--- src/rtl/lif_pkg.sv ---
// Shared types, default widths and saturating arithmetic for the LIF spike decoder.
package lif_pkg;

    typedef enum logic [0:0] {
        IDLE  = 1'b0,
        COUNT = 1'b1
    } state_t;

    localparam int unsigned LIF_CNT_W = 8;
    localparam int unsigned LIF_WIN_W = 8;
    localparam int unsigned LIF_ISI_W = 8;

    // value + inc clamped at max; callers keep value <= max
    function automatic logic [31:0] sat_inc(
        input logic [31:0] value,
        input logic [31:0] inc,
        input logic [31:0] max
    );
        logic [32:0] sum;
        sum = 33'(value) + 33'(inc);
        return (sum >= 33'(max)) ? max : sum[31:0];
    endfunction

endpackage

--- src/rtl/lif_sat_counter.sv ---
// Saturating up-counter with synchronous clear and restart-at-one.
module lif_sat_counter
    import lif_pkg::*;
#(
    parameter int unsigned W = 8
) (
    input  logic         clk,
    input  logic         rst_n,
    input  logic         clear,
    input  logic         start,
    input  logic         inc,
    output logic [W-1:0] value,
    output logic [W-1:0] next_c,
    output logic         sat_c
);

    localparam logic [31:0] MAX = 32'((64'd1 << W) - 64'd1);

    assign next_c = W'(sat_inc(32'(value), 32'(inc), MAX));
    assign sat_c  = (32'(next_c) == MAX);

    // clear wins over start; start loads 1 so a fresh interval counts its first cycle
    always_ff @(posedge clk or negedge rst_n) begin
        if (!rst_n) begin
            value <= '0;
        end else if (clear) begin
            value <= '0;
        end else if (start) begin
            value <= W'(1);
        end else begin
            value <= next_c;
        end
    end

endmodule

--- src/rtl/lif_spike_decoder.sv ---
// Converts a LIF spike train into a windowed firing rate and an inter-spike interval.
module lif_spike_decoder
    import lif_pkg::*;
#(
    parameter int unsigned CNT_W = LIF_CNT_W,
    parameter int unsigned WIN_W = LIF_WIN_W,
    parameter int unsigned ISI_W = LIF_ISI_W
) (
    input  logic             clk,
    input  logic             rst_n,
    input  logic             en,
    input  logic             spike,
    input  logic [WIN_W-1:0] win_len,
    output logic [CNT_W-1:0] rate,
    output logic             rate_valid,
    output logic             rate_sat,
    output logic [ISI_W-1:0] isi,
    output logic             isi_valid
);

    state_t             state_q;
    state_t             state_d;
    logic               spike_q;
    logic [WIN_W-1:0]   wlen_q;
    logic [WIN_W-1:0]   wc_q;
    logic [WIN_W-1:0]   wlen_in_c;
    logic               has_prev_q;

    logic               active_c;
    logic               win_end_c;
    logic               latch_c;
    logic               rise_c;

    logic [CNT_W-1:0]   cnt_value;
    logic [CNT_W-1:0]   cnt_next;
    logic               cnt_sat;
    logic [ISI_W-1:0]   timer_value;
    logic [ISI_W-1:0]   timer_next;
    logic               timer_sat;
    logic               unused_bits;

    assign rise_c    = spike & ~spike_q;
    assign wlen_in_c = (win_len == '0) ? WIN_W'(1) : win_len;

    // FSM state register
    always_ff @(posedge clk or negedge rst_n) begin
        if (!rst_n) begin
            state_q <= IDLE;
        end else begin
            state_q <= state_d;
        end
    end

    // FSM next state
    always_comb begin
        state_d = state_q;
        case (state_q)
            IDLE:    if (en)  state_d = COUNT;
            COUNT:   if (!en) state_d = IDLE;
            default: state_d = IDLE;
        endcase
    end

    // FSM decode: entry cycle counts nothing, en=0 in COUNT aborts silently
    always_comb begin
        active_c  = 1'b0;
        win_end_c = 1'b0;
        latch_c   = 1'b0;
        case (state_q)
            IDLE: begin
                latch_c = en;
            end
            COUNT: begin
                active_c  = en;
                win_end_c = en && (wc_q == (wlen_q - WIN_W'(1)));
                latch_c   = win_end_c;
            end
            default: begin
                active_c = 1'b0;
            end
        endcase
    end

    // Edge history, window length and position within the window
    always_ff @(posedge clk or negedge rst_n) begin
        if (!rst_n) begin
            spike_q <= 1'b0;
            wlen_q  <= '0;
            wc_q    <= '0;
        end else begin
            spike_q <= spike;
            if (latch_c) begin
                wlen_q <= wlen_in_c;
            end
            if (!active_c || win_end_c) begin
                wc_q <= '0;
            end else begin
                wc_q <= wc_q + WIN_W'(1);
            end
        end
    end

    // Spike count of the open window; next_c already includes this cycle's edge
    lif_sat_counter #(
        .W (CNT_W)
    ) u_cnt (
        .clk    (clk),
        .rst_n  (rst_n),
        .clear  (~active_c | win_end_c),
        .start  (1'b0),
        .inc    (active_c & rise_c),
        .value  (cnt_value),
        .next_c (cnt_next),
        .sat_c  (cnt_sat)
    );

    // Cycles since the last edge, free-running across window boundaries
    lif_sat_counter #(
        .W (ISI_W)
    ) u_timer (
        .clk    (clk),
        .rst_n  (rst_n),
        .clear  (~active_c),
        .start  (active_c & rise_c),
        .inc    (active_c),
        .value  (timer_value),
        .next_c (timer_next),
        .sat_c  (timer_sat)
    );

    assign unused_bits = ^{cnt_value, timer_next, timer_sat};

    // has_prev gates the first edge after entry, which has no interval to report
    always_ff @(posedge clk or negedge rst_n) begin
        if (!rst_n) begin
            has_prev_q <= 1'b0;
        end else if (!active_c) begin
            has_prev_q <= 1'b0;
        end else if (rise_c) begin
            has_prev_q <= 1'b1;
        end
    end

    // Result registers and one-cycle strobes
    always_ff @(posedge clk or negedge rst_n) begin
        if (!rst_n) begin
            rate       <= '0;
            rate_sat   <= 1'b0;
            rate_valid <= 1'b0;
            isi        <= '0;
            isi_valid  <= 1'b0;
        end else begin
            rate_valid <= win_end_c;
            isi_valid  <= active_c & rise_c & has_prev_q;
            if (win_end_c) begin
                rate     <= cnt_next;
                rate_sat <= cnt_sat;
            end
            if (active_c && rise_c && has_prev_q) begin
                isi <= timer_value;
            end
        end
    end

endmodule

--- config.mk ---
export PLATFORM = ihp-sg13g2
export DESIGN_NAME = lif_spike_decoder
export DESIGN_NICKNAME = d
export VERILOG_FILES = /design/src/rtl/lif_pkg.sv /design/src/rtl/lif_sat_counter.sv /design/src/rtl/lif_spike_decoder.sv
export SDC_FILE = /design/constraint.sdc
export NUM_CORES = 1
export LEC_CHECK = 0
export BUFFER_PORTS_ARGS = -buffer_cell sg13g2_buf_2
export CAP_MARGIN = 10
export CORE_ASPECT_RATIO = 1.1
export CORE_UTILIZATION = 48
export CTS_CLUSTER_SIZE = 4
export DETAILED_ROUTE_END_ITERATION = 10
export PLACE_DENSITY_LB_ADDON = 0.3
export SLEW_MARGIN = 30
export SYNTH_ARGS = -nofsm -noshare
export SYNTH_HDL_FRONTEND = slang
export SYNTH_SLANG_ARGS = --single-unit
--- constraint.sdc ---
create_clock -name clk -period 1.8 [get_ports clk]
set_input_delay 0.09 -clock clk [delete_from_list [all_inputs] [get_ports clk]]
set_output_delay 0.09 -clock clk [all_outputs]
set_load 0.01 [all_outputs]
==> key figures, run 1 <==
Status
  • Status: finished clean

Synth
  • Sequential area share after synthesis: 0.576
  • Seq cells post-synth: 54
  • Share of the synthesized area in the top cell type: 0.576
  • Largest family of logic cells by synthesized area: simple AND/OR/NAND/NOR gates
  • XOR/XNOR share of the synthesized area: 0.0474
  • Post-synthesis compound-gate area fraction: 0.0664
  • Post-Syn Area: 0.00459 mm²
  • Simple-gate share of the synthesized area: 0.194
  • Post-synthesis cell type count: 30
  • Syn Nets: 248
  • Synth area leaders: dfrbpq_1, mux2_1, nor2_1
  • Syn avg cell area: 19.5 µm²
  • Synth Instances: 236
  • YS warnings: 1
  • Post-synth top area cell: dfrbpq_1
  • Mux cell area share after synthesis: 0.0913

Floorplanning
  • Initial Util: 0.504
  • Die Footprint: 0.0176 mm²
  • CORE AREA: 0.00910 mm²
  • Die height: 138 µm
  • IO Pins: 31
  • Die W: 128 µm
  • N_taps: 0
  • FP Rows: 26

Critical path
  • Crit end category: flop
  • Crit Path Max Fanout: 6
  • Critical path required time: 1.91 ns
  • CP arrival: 1.71 ns
  • Crit Path Class: reg -> reg
  • Critical Path Source Type: flop

Pwr
  • Internal: 1.90 mW
  • Sw power: 0.321 mW
  • Maximum vdd drop: 0.00344 V
  • Leak Pwr: 277 nW
  • Pwr Density: 434 mW/mm²
  • Net Sw Frac: 0.145
  • Logic pwr share: 0.054
  • Sequential share of power: 0.756
  • Clock power frac: 0.190

Timing
  • Worst-Margin Slew: 0.288 ns
  • Setup Viol. Count Final: 0
  • Relative slew slack: 0.885
  • Pins over their fanout limit: 0
  • Clock Skews: 0.00461 ns
  • RSZ-0062 raised after global routing: no
  • Fmax: 628 MHz
  • Hold Violations, Final: 0
  • Setup WS post-layout: 0.207 ns
  • Fin crit period: 1.59 ns
  • Setup total negative slack: 0 ns
  • Slew Limit Fails: 0
  • Tcrit/Tclk final: 0.885

Worst hold path
  • Min-delay worst type: in -> reg

Clock network
  • Clock Tree Buf Depth: 2
  • Clk slew on worst S/H paths: 0.05 ns
  • # clock sinks: 54
  • Worst skew pair latency: 0.23 ns
  • H-tree Lvls: 3
  • CTS tree: done
  • Num CTS Buffers: 9
  • CTS resizes: 0
  • Root buffer cell: buf_4

GRT
  • Largest net degree at the start of global routing: 9
  • GRT overflow: 0
  • Overall global routing resource usage: 0.0590
  • Wire length of the first global-routing pass: 11500 µm
  • Initial antenna violation count: 0
  • Number of global-route vias before repair: 1823

Routing
  • Antenna Violating Nets Remaining: 0
  • Drt pass-1 iters: 4
  • Residual DRC count: 0
  • Via count: 1760
  • Routed WL: 7250 µm
  • Routed vias/inst: 6.03
  • WL/cell: 24.8 µm
  • DRT iter0 DRCs: 151

Placed design
  • Placed Area: 0.00491 mm²
  • Port buffer count: 30
  • Gpl congestion: 0.454
  • Post-DP HPWL: 5520 µm
  • Place WS: 0.226 ns

Finish
  • Area grow syn2layout: 11.5%
  • Most frequent cells in the layout: dfrbpq_1, buf_2, mux2_1
  • Layout Nets: 304
  • Layout cell share with drive strength beyond 1: 0.161
  • Finished Cell Area: 0.00512 mm²
  • Most common cell after layout, fill and taps aside: dfrbpq_1
  • Antenna cell count: 0

Run
  • Max-cap violations: 0
[Yosys cell counts (all sizes together)]
master and n:
dfrbpq 54, mux2 23, nor2 20, nand2 19, nor2b 15, a21oi 14, inv 12, nand3 8
o21ai 8, xnor2 8, nand2b 7, xor2 7, and2 6, nand4 6, a21o 4, buf 4
nor3 4, a221oi 3, and4 3, nand3b 3, nor4 3, or2 3, a22oi 1, and3 1
[path summary, 6_finish.rpt]
check / start / end / slack [ns] / depth (start not counted)
worst max-delay path: wlen_q[1]$_DFFE_PN0P_ / rate_sat$_DFFE_PN0P_ / 0.21 / 7
min in group asynchronous: rst_n / wc_q[6]$_DFF_PN0_ / 0.07 / 1
max in group asynchronous: rst_n / isi[1]$_DFFE_PN0P_ / 1.19 / 4
worst max register to register: wlen_q[1]$_DFFE_PN0P_ / rate_sat$_DFFE_PN0P_ / 0.21 / 7
worst min-delay path: win_len[4] / wlen_q[4]$_DFFE_PN0P_ / 0.05 / 2
worst min register to register: isi[7]$_DFFE_PN0P_ / isi[7]$_DFFE_PN0P_ / 0.29 / 2
[timing repair]
item | 4_1_cts | 5_1_grt
hold endpoints to repair | 2 | 0
setup buffers | 0 | 4
hold buffers | 2 | 0
endpoints found under the setup margin | 0 | 3
[state kept, by name, indices dropped and copies added, names as in the netlist]
register and count:
rate_sat 1, spike_q 1, isi_valid 1, has_prev_q 1, isi 8, wc_q 8, rate_valid 1, state_q 1
u_timer.value 8, u_cnt.value 8, wlen_q 8, rate 8
[critical path, cell delays in order, from the launching register on]
cell	delay, ns
dfrbpq_1	0.22
nor4_2	0.24
nand4_1	0.17
nand3b_1	0.09
and4_1	0.20
nand2_1	0.19
buf_1	0.20
mux2_1	0.17
[kinds of logic (layout without fill, tap and decap cells)]
kind of cell	Yosys count	count (layout)
xor+xnor	15	15
mux	23	23
compound gates	30	30
flops	54	54
simple gates	98	98
buf+inv	16	72
[power groups by stage]
| stage | Combinational (mW) | Sequential (mW) | Clock (mW) |
|---|---|---|---|
| after floorplan | 0.0744 | 1.69 | 0 |
| after global placement | 0.115 | 1.70 | 0 |
| after detailed placement | 0.117 | 1.70 | 0 |
| after CTS | 0.120 | 1.68 | 0.441 |
| after global routing | 0.133 | 1.68 | 0.480 |
| final | 0.120 | 1.68 | 0.423 |
[per-layer routing]
layer / vias up / wire length [µm] / track usage
Metal5: - / 0 / 0
Metal4: 0 / 244 / 0.00387
Metal1: 963 / - / -
Metal2: 759 / 4150 / 0.158
Metal3: 38 / 2860 / 0.0821
[cell type report]
type                    count  area, µm²
fillers                   474       3990
flip-flops and latches     54       2650
multi-input cells         166       1830
repair buffers             49        434
clock buffers               9        131
inverters                  12       65.3
clock inverters             2       10.9
[per-stage QoR]
step | hold slack [ns] | utilization | cells | power (mW)
after global placement | 0.190 | 0.540 | 275 | 1.82
after floorplan | 0.122 | - | 236 | 1.77
after CTS | 0.0309 | 0.559 | 288 | 2.24
after detailed placement | 0.188 | 0.540 | 275 | 1.82
final | 0.0467 | 0.562 | 292 | 2.22
after global routing | 0.0253 | 0.562 | 292 | 2.29
(Power assumes the default switching activity.)
==> run 2: changes to the inputs <==
--- a/config.mk
+++ b/config.mk
@@ -8,9 +8,10 @@
 export BUFFER_PORTS_ARGS = -buffer_cell sg13g2_buf_2
 export CAP_MARGIN = 10
 export CORE_ASPECT_RATIO = 1.1
-export CORE_UTILIZATION = 48
+export CORE_UTILIZATION = 35
 export CTS_CLUSTER_SIZE = 4
 export DETAILED_ROUTE_END_ITERATION = 10
+export MAX_ROUTING_LAYER = Metal4
 export PLACE_DENSITY_LB_ADDON = 0.3
 export SLEW_MARGIN = 30
 export SYNTH_ARGS = -nofsm -noshare
==> run 2 against run 1 <==
Compared with the run above:
- global-route usage rose by 0.46 points
- critical path depth unchanged
- flip-flop and latch count is the same
- die area rose by 27%
- register-to-register slack got worse by 0.02 ns
- clock skew is 0.00070 ns lower
- sequential power about the same
- final area fell by 0.67%
- non-clock buffer count down 4
- critical path type unchanged
==> key figures, run 2 (same netlist as run 1, synthesis figures left out) <==
Floorplanning
  • IO Pins: 31
  • Die W: 144 µm
  • Die height: 155 µm
  • FP Rows: 31
  • N_taps: 0
  • Die Footprint: 0.0224 mm²
  • Initial Util: 0.361
  • CORE AREA: 0.0127 mm²

GRT
  • Wire length of the first global-routing pass: 11400 µm
  • Largest net degree at the start of global routing: 9
  • GRT overflow: 0
  • Number of global-route vias before repair: 1843
  • Overall global routing resource usage: 0.0636
  • Initial antenna violation count: 0

Critical path
  • Worst R2R Setup Slack: 0.19 ns
  • Critical path required time: 1.92 ns
  • Worst Setup EP: wc_q[1]$_DFF_PN0_
  • Worst R2R End: wc_q[1]$_DFF_PN0_
  • Crit Path Class: reg -> reg
  • Critical Path Source Type: flop
  • Reg2Reg Depth: 7
  • Crit Path Max Fanout: 8
  • RR Startpoint: wlen_q[0]$_DFFE_PN0P_
  • Crit path launch: wlen_q[0]$_DFFE_PN0P_
  • CP arrival: 1.73 ns
  • Crit end category: flop

Run
  • Max-cap violations: 0

Placed design
  • Post-DP HPWL: 5390 µm
  • Port buffer count: 30
  • Gpl congestion: 0.569

Timing
  • Slew Limit Fails: 0
  • Hold Violations, Final: 0
  • Setup total negative slack: 0 ns
  • Pins over their fanout limit: 0
  • RSZ-0062 raised after global routing: no
  • Tcrit/Tclk final: 0.896
  • Worst-Margin Slew: 0.345 ns
  • Fin crit period: 1.61 ns
  • Min Hold Slack: 0.0470 ns
  • Clock Skews: 0.00390 ns
  • Relative slew slack: 0.862
  • Setup Viol. Count Final: 0
  • Fmax: 620 MHz

Routing
  • WL Metal2: 3860 µm
  • DRT iter0 DRCs: 80
  • Residual DRC count: 0
  • Antenna Violating Nets Remaining: 0
  • Drt pass-1 iters: 4
  • Via count: 1725
  • Routed vias/inst: 5.99
  • WL/cell: 24.2 µm
  • Routed WL: 6980 µm
  • WL Metal3: 3050 µm
  • Metal4 routed WL: 60 µm

Clock network
  • Clock Tree Buf Depth: 2
  • H-tree Lvls: 3
  • Root buffer cell: buf_4
  • Worst skew pair latency: 0.23 ns
  • # clock sinks: 54
  • CTS tree: done
  • Clk slew on worst S/H paths: 0.05 ns
  • Post-CTS setup repair buffer count: 0
  • Num CTS Buffers: 9

Pwr
  • Maximum vdd drop: 0.00303 V
  • Pwr Density: 439 mW/mm²
  • Leak Pwr: 498 nW
  • Total Power: 2.23 mW

Finish
  • Antenna cell count: 0
  • Area grow syn2layout: 10.8%
  • # fillers: 778
  • Most common cell after layout, fill and taps aside: dfrbpq_1
  • Layout Nets: 300
  • Layout cell share with drive strength beyond 1: 0.153
  • Most frequent cells in the layout: dfrbpq_1, buf_2, mux2_1

Worst hold path
  • Min-delay worst type: in -> reg
  • Worst Hold Path Cells: 2

Status
  • Status: finished clean
run 2: layout make-up:
cell class | count | area [µm²] | share of cell area
inverter | 12 | 65.3 | 0.0128
timing repair buffer | 45 | 399 | 0.0785
multi-input combinational | 166 | 1830 | 0.360
clock inverter | 2 | 10.9 | 0.00214
sequential | 54 | 2650 | 0.520
clock buffer | 9 | 131 | 0.0257
run 2: worst min path at each step:
| stage | startpoint | endpoint | slack [ns] |
|---|---|---|---|
| finish | win_len[4] | wlen_q[4]$_DFFE_PN0P_ | 0.05 |
| global route | win_len[2] | wlen_q[2]$_DFFE_PN0P_ | 0.03 |
| CTS | win_len[5] | wlen_q[5]$_DFFE_PN0P_ | 0.03 |
| detailed placement | spike | spike_q$_DFF_PN0_ | 0.19 |
| global placement | spike | spike_q$_DFF_PN0_ | 0.19 |
| floorplan | spike | spike_q$_DFF_PN0_ | 0.12 |
run 2: stage by stage:
step,instance area [µm²],utilization,worst slack [ns],cells
after floorplan,4590,-,0.508,236
final,5080,0.400,0.186,288
after CTS,5080,0.400,0.177,288
after detailed placement,4910,0.386,0.202,275
after global placement,4910,0.386,0.264,275
after global routing,5080,0.400,0.0192,288
run 2: routing by layer:
metal	global-route usage	share of wire	vias up
Metal4	0	0.0086	0
Metal2	0.116	0.55	758
Metal1	-	-	954
Metal3	0.0717	0.44	13
Metal5	-	0	-
run 2: power by group:
group	switching, mW	internal, mW	total, mW
registers	0.0251	1.65	1.68
clock network	0.251	0.188	0.439
logic	0.0576	0.0593	0.117
total	0.333	1.90	2.23
run 2: worst max-delay path, cell delays in order, from the launching register on:
cell	delay, ns
dfrbpq_1	0.23
nor4_2	0.24
and2_1	0.16
or2_1	0.10
nand4_1	0.31
nand2_2	0.20
buf_1	0.20
nor2_1	0.07
run 2: repair_timing:
action,CTS,global route
hold endpoints to repair,2,0
resized for setup,0,0
setup endpoints to repair,0,0
hold buffers,2,0
==> run 3: changes to the inputs <==
--- a/config.mk
+++ b/config.mk
@@ -5,6 +5,7 @@
 export SDC_FILE = /design/constraint.sdc
 export NUM_CORES = 1
 export LEC_CHECK = 0
+export ABC_AREA = 1
 export BUFFER_PORTS_ARGS = -buffer_cell sg13g2_buf_2
 export CAP_MARGIN = 10
 export CORE_ASPECT_RATIO = 1.1
==> run 3 against run 2 <==
Compared with the run above:
- maximum frequency up 0.60%
- register-to-register slack better by 0.11 ns
- sequential power about the same
- flip-flop and latch count unchanged
- clock skew up 0.0041 ns
- clock power about the same
==> key figures, run 3 <==
Routing
  • WL/cell: 20.6 µm
  • WL Metal2: 4020 µm
  • Top sig layer: Metal4
  • Routed WL: 7300 µm
  • Via count: 1966
  • DRT iter0 DRCs: 39
  • Routed vias/inst: 5.55
  • WL Metal3: 3230 µm
  • Drt pass-1 iters: 4
  • Antenna Violating Nets Remaining: 0
  • Metal4 routed WL: 48 µm
  • Residual DRC count: 0

Synth
  • Post-synthesis cell type count: 23
  • Top FF cell, synth: dfrbpq_1
  • Sequential area share after synthesis: 0.555
  • Commonest cells in the netlist: nand2_1, dfrbpq_1, inv_1, nor2_1, o21ai_1
  • XOR/XNOR share of the synthesized area: 0.0487
  • Simple-gate share of the synthesized area: 0.250
  • Syn Nets: 312
  • Post-synthesis compound-gate area fraction: 0.0796
  • Post-Syn Area: 0.00476 mm²
  • Seq cells post-synth: 54
  • Share of the synthesized area in the top cell type: 0.555
  • YS warnings: 1
  • Mux cell area share after synthesis: 0.0152
  • Post-synth top area cell: dfrbpq_1
  • Largest family of logic cells by synthesized area: simple AND/OR/NAND/NOR gates
  • Leading cell type by number of instances after synthesis: nand2_1
  • Syn avg cell area: 15.9 µm²
  • Synth Instances: 300
  • Synth area leaders: dfrbpq_1, nand2_1, nor2_1

Finish
  • Area grow syn2layout: 11.0%
  • Layout Nets: 366
  • Layout cell share with drive strength beyond 1: 0.158
  • Most common cell after layout, fill and taps aside: nand2_1
  • Most frequent cells in the layout: nand2_1, dfrbpq_1, inv_1
  • Antenna cell count: 0

Clock network
  • Clock Tree Buf Depth: 2
  • # clock sinks: 54
  • Worst skew pair latency: 0.23 ns
  • Root buffer cell: buf_4
  • CTS tree: done
  • Clk slew on worst S/H paths: 0.05 ns
  • CTS resizes: 0
  • Num CTS Buffers: 9
  • H-tree Lvls: 3

Pwr
  • Sequential share of power: 0.743
  • Clock power frac: 0.195
  • Pwr Density: 424 mW/mm²
  • Net Sw Frac: 0.153
  • Maximum vdd drop: 0.00376 V
  • Internal: 1.90 mW
  • Leak Pwr: 524 nW
  • Logic pwr share: 0.061
  • Sw power: 0.343 mW

Timing
  • Setup Viol. Count Final: 0
  • Hold Violations, Final: 0
  • Pins over their fanout limit: 0
  • Tcrit/Tclk final: 0.891
  • Worst-Margin Slew: 0.259 ns
  • Fin crit period: 1.60 ns
  • Slew Limit Fails: 0
  • Fmax: 623 MHz
  • Setup total negative slack: 0 ns
  • Min Hold Slack: 0.0270 ns
  • Clock Skews: 0.00804 ns
  • RSZ-0062 raised after global routing: no
  • Relative slew slack: 0.897

GRT
  • Initial antenna violation count: 0
  • Overall global routing resource usage: 0.0655
  • GRT overflow: 0
  • Largest net degree at the start of global routing: 9
  • Number of global-route vias before repair: 2081
  • Wire length of the first global-routing pass: 12300 µm

Critical path
  • CP arrival: 1.71 ns
  • Crit end category: flop
  • Critical path required time: 1.91 ns
  • Family with the most delay on the worst path: simple AND/OR/NAND/NOR gates
  • Critical Path Slowest Stage Cell: dlygate4sd3_1
  • Worst path cell trace: dlygate4sd3_1 -> buf_2 -> nand2_2 -> nor2_2 -> nand3_1 -> nor2_2 -> nand2_1 -> nor2_2 -> nand2_2 -> nor2_1 -> o21ai_1 -> a21oi_1
  • Max incr delay on CP: 0.36 ns
  • Crit Path Max Fanout: 7
  • Most frequent CP cell: nor2_2
  • Worst path bufs/invs: 2
  • Crit Path Class: in -> reg
  • Crit. path cell count: 12
  • Reg2Reg Depth: 10
  • Critical Path Source Type: input pin

Floorplanning
  • N_taps: 0
  • IO Pins: 31
  • Initial Util: 0.355
  • Die W: 146 µm
  • FP Rows: 32
  • Die height: 157 µm
  • CORE AREA: 0.0134 mm²
  • Die Footprint: 0.0230 mm²

Worst hold path
  • Worst Hold Path Cells: 3
  • Min-delay worst type: in -> reg

Status
  • Status: finished clean

Run
  • Max-cap violations: 0

Placed design
  • Port buffer count: 30
  • Gpl congestion: 0.618
  • Post-DP HPWL: 5730 µm
[run 3: area by class of cell]
type                       instances  area [µm²]
fill                             867        8120
sequential                        54        2650
clock inverter                     2        10.9
clock buffer                       9         131
inverter                          36         196
multi-input combinational        205        1870
timing repair buffer              48         430
[run 3: final timing paths]
path                                    start                    endpoint  slack, ns
hold / removal                     win_len[3]       wlen_q[3]$_DFFE_PN0P_       0.03
hold reg to reg            isi[3]$_DFFE_PN0P_          isi[3]$_DFFE_PN0P_       0.29
min in group asynchronous               rst_n         rate[3]$_DFFE_PN0P_       0.08
setup / recovery                           en  u_timer.value[0]$_DFF_PN0_       0.20
setup reg to reg            state_q$_DFF_PN0_  u_timer.value[0]$_DFF_PN0_       0.30
max in group asynchronous               rst_n           wc_q[1]$_DFF_PN0_       1.18
[run 3: metrics by stage]
stage	setup WS (ns)	power [mW]	std cells	util	instance area, µm²
finish	0.196	2.24	354	0.394	5290
floorplan	0.564	1.78	300	-	4760
global placement	0.343	1.82	340	0.380	5100
detailed placement	0.311	1.82	340	0.380	5100
global route	0.0276	2.33	354	0.394	5290
CTS	0.184	2.27	353	0.393	5270
[run 3: power by group through the flow]
stage	Clock [mW]	Combinational, mW	Sequential (mW)
after floorplan	0	0.0889	1.69
after global routing	0.504	0.158	1.67
final	0.437	0.137	1.67
after global placement	0	0.134	1.69
after CTS	0.464	0.139	1.67
after detailed placement	0	0.135	1.69
[run 3: cell families (layout without fill, tap and decap cells)]
| family | count (synthesis) | in the layout |
|---|---|---|
| AOI/OAI and AO/OA | 41 | 41 |
| xor gates and xnor gates | 16 | 16 |
| buffers and inverters | 41 | 95 |
| DFF | 54 | 54 |
| muxes | 4 | 4 |
| and+or+nand+nor | 144 | 144 |
[run 3: worst min-delay path: stages]
cell     delay (ns)
buf_2          0.06
nand2_1        0.04
o21ai_1        0.04
[run 3: per-layer routing]
metal   vias up  track usage
Metal5        -            -
Metal1     1111            -
Metal2      840        0.120
Metal4        0            0
Metal3       15       0.0733
[run 3: repair_timing]
| item | in CTS | in global routing |
|---|---|---|
| setup buffers | 0 | 0 |
| endpoints found under the hold margin | 2 | 1 |
| hold buffers | 2 | 1 |
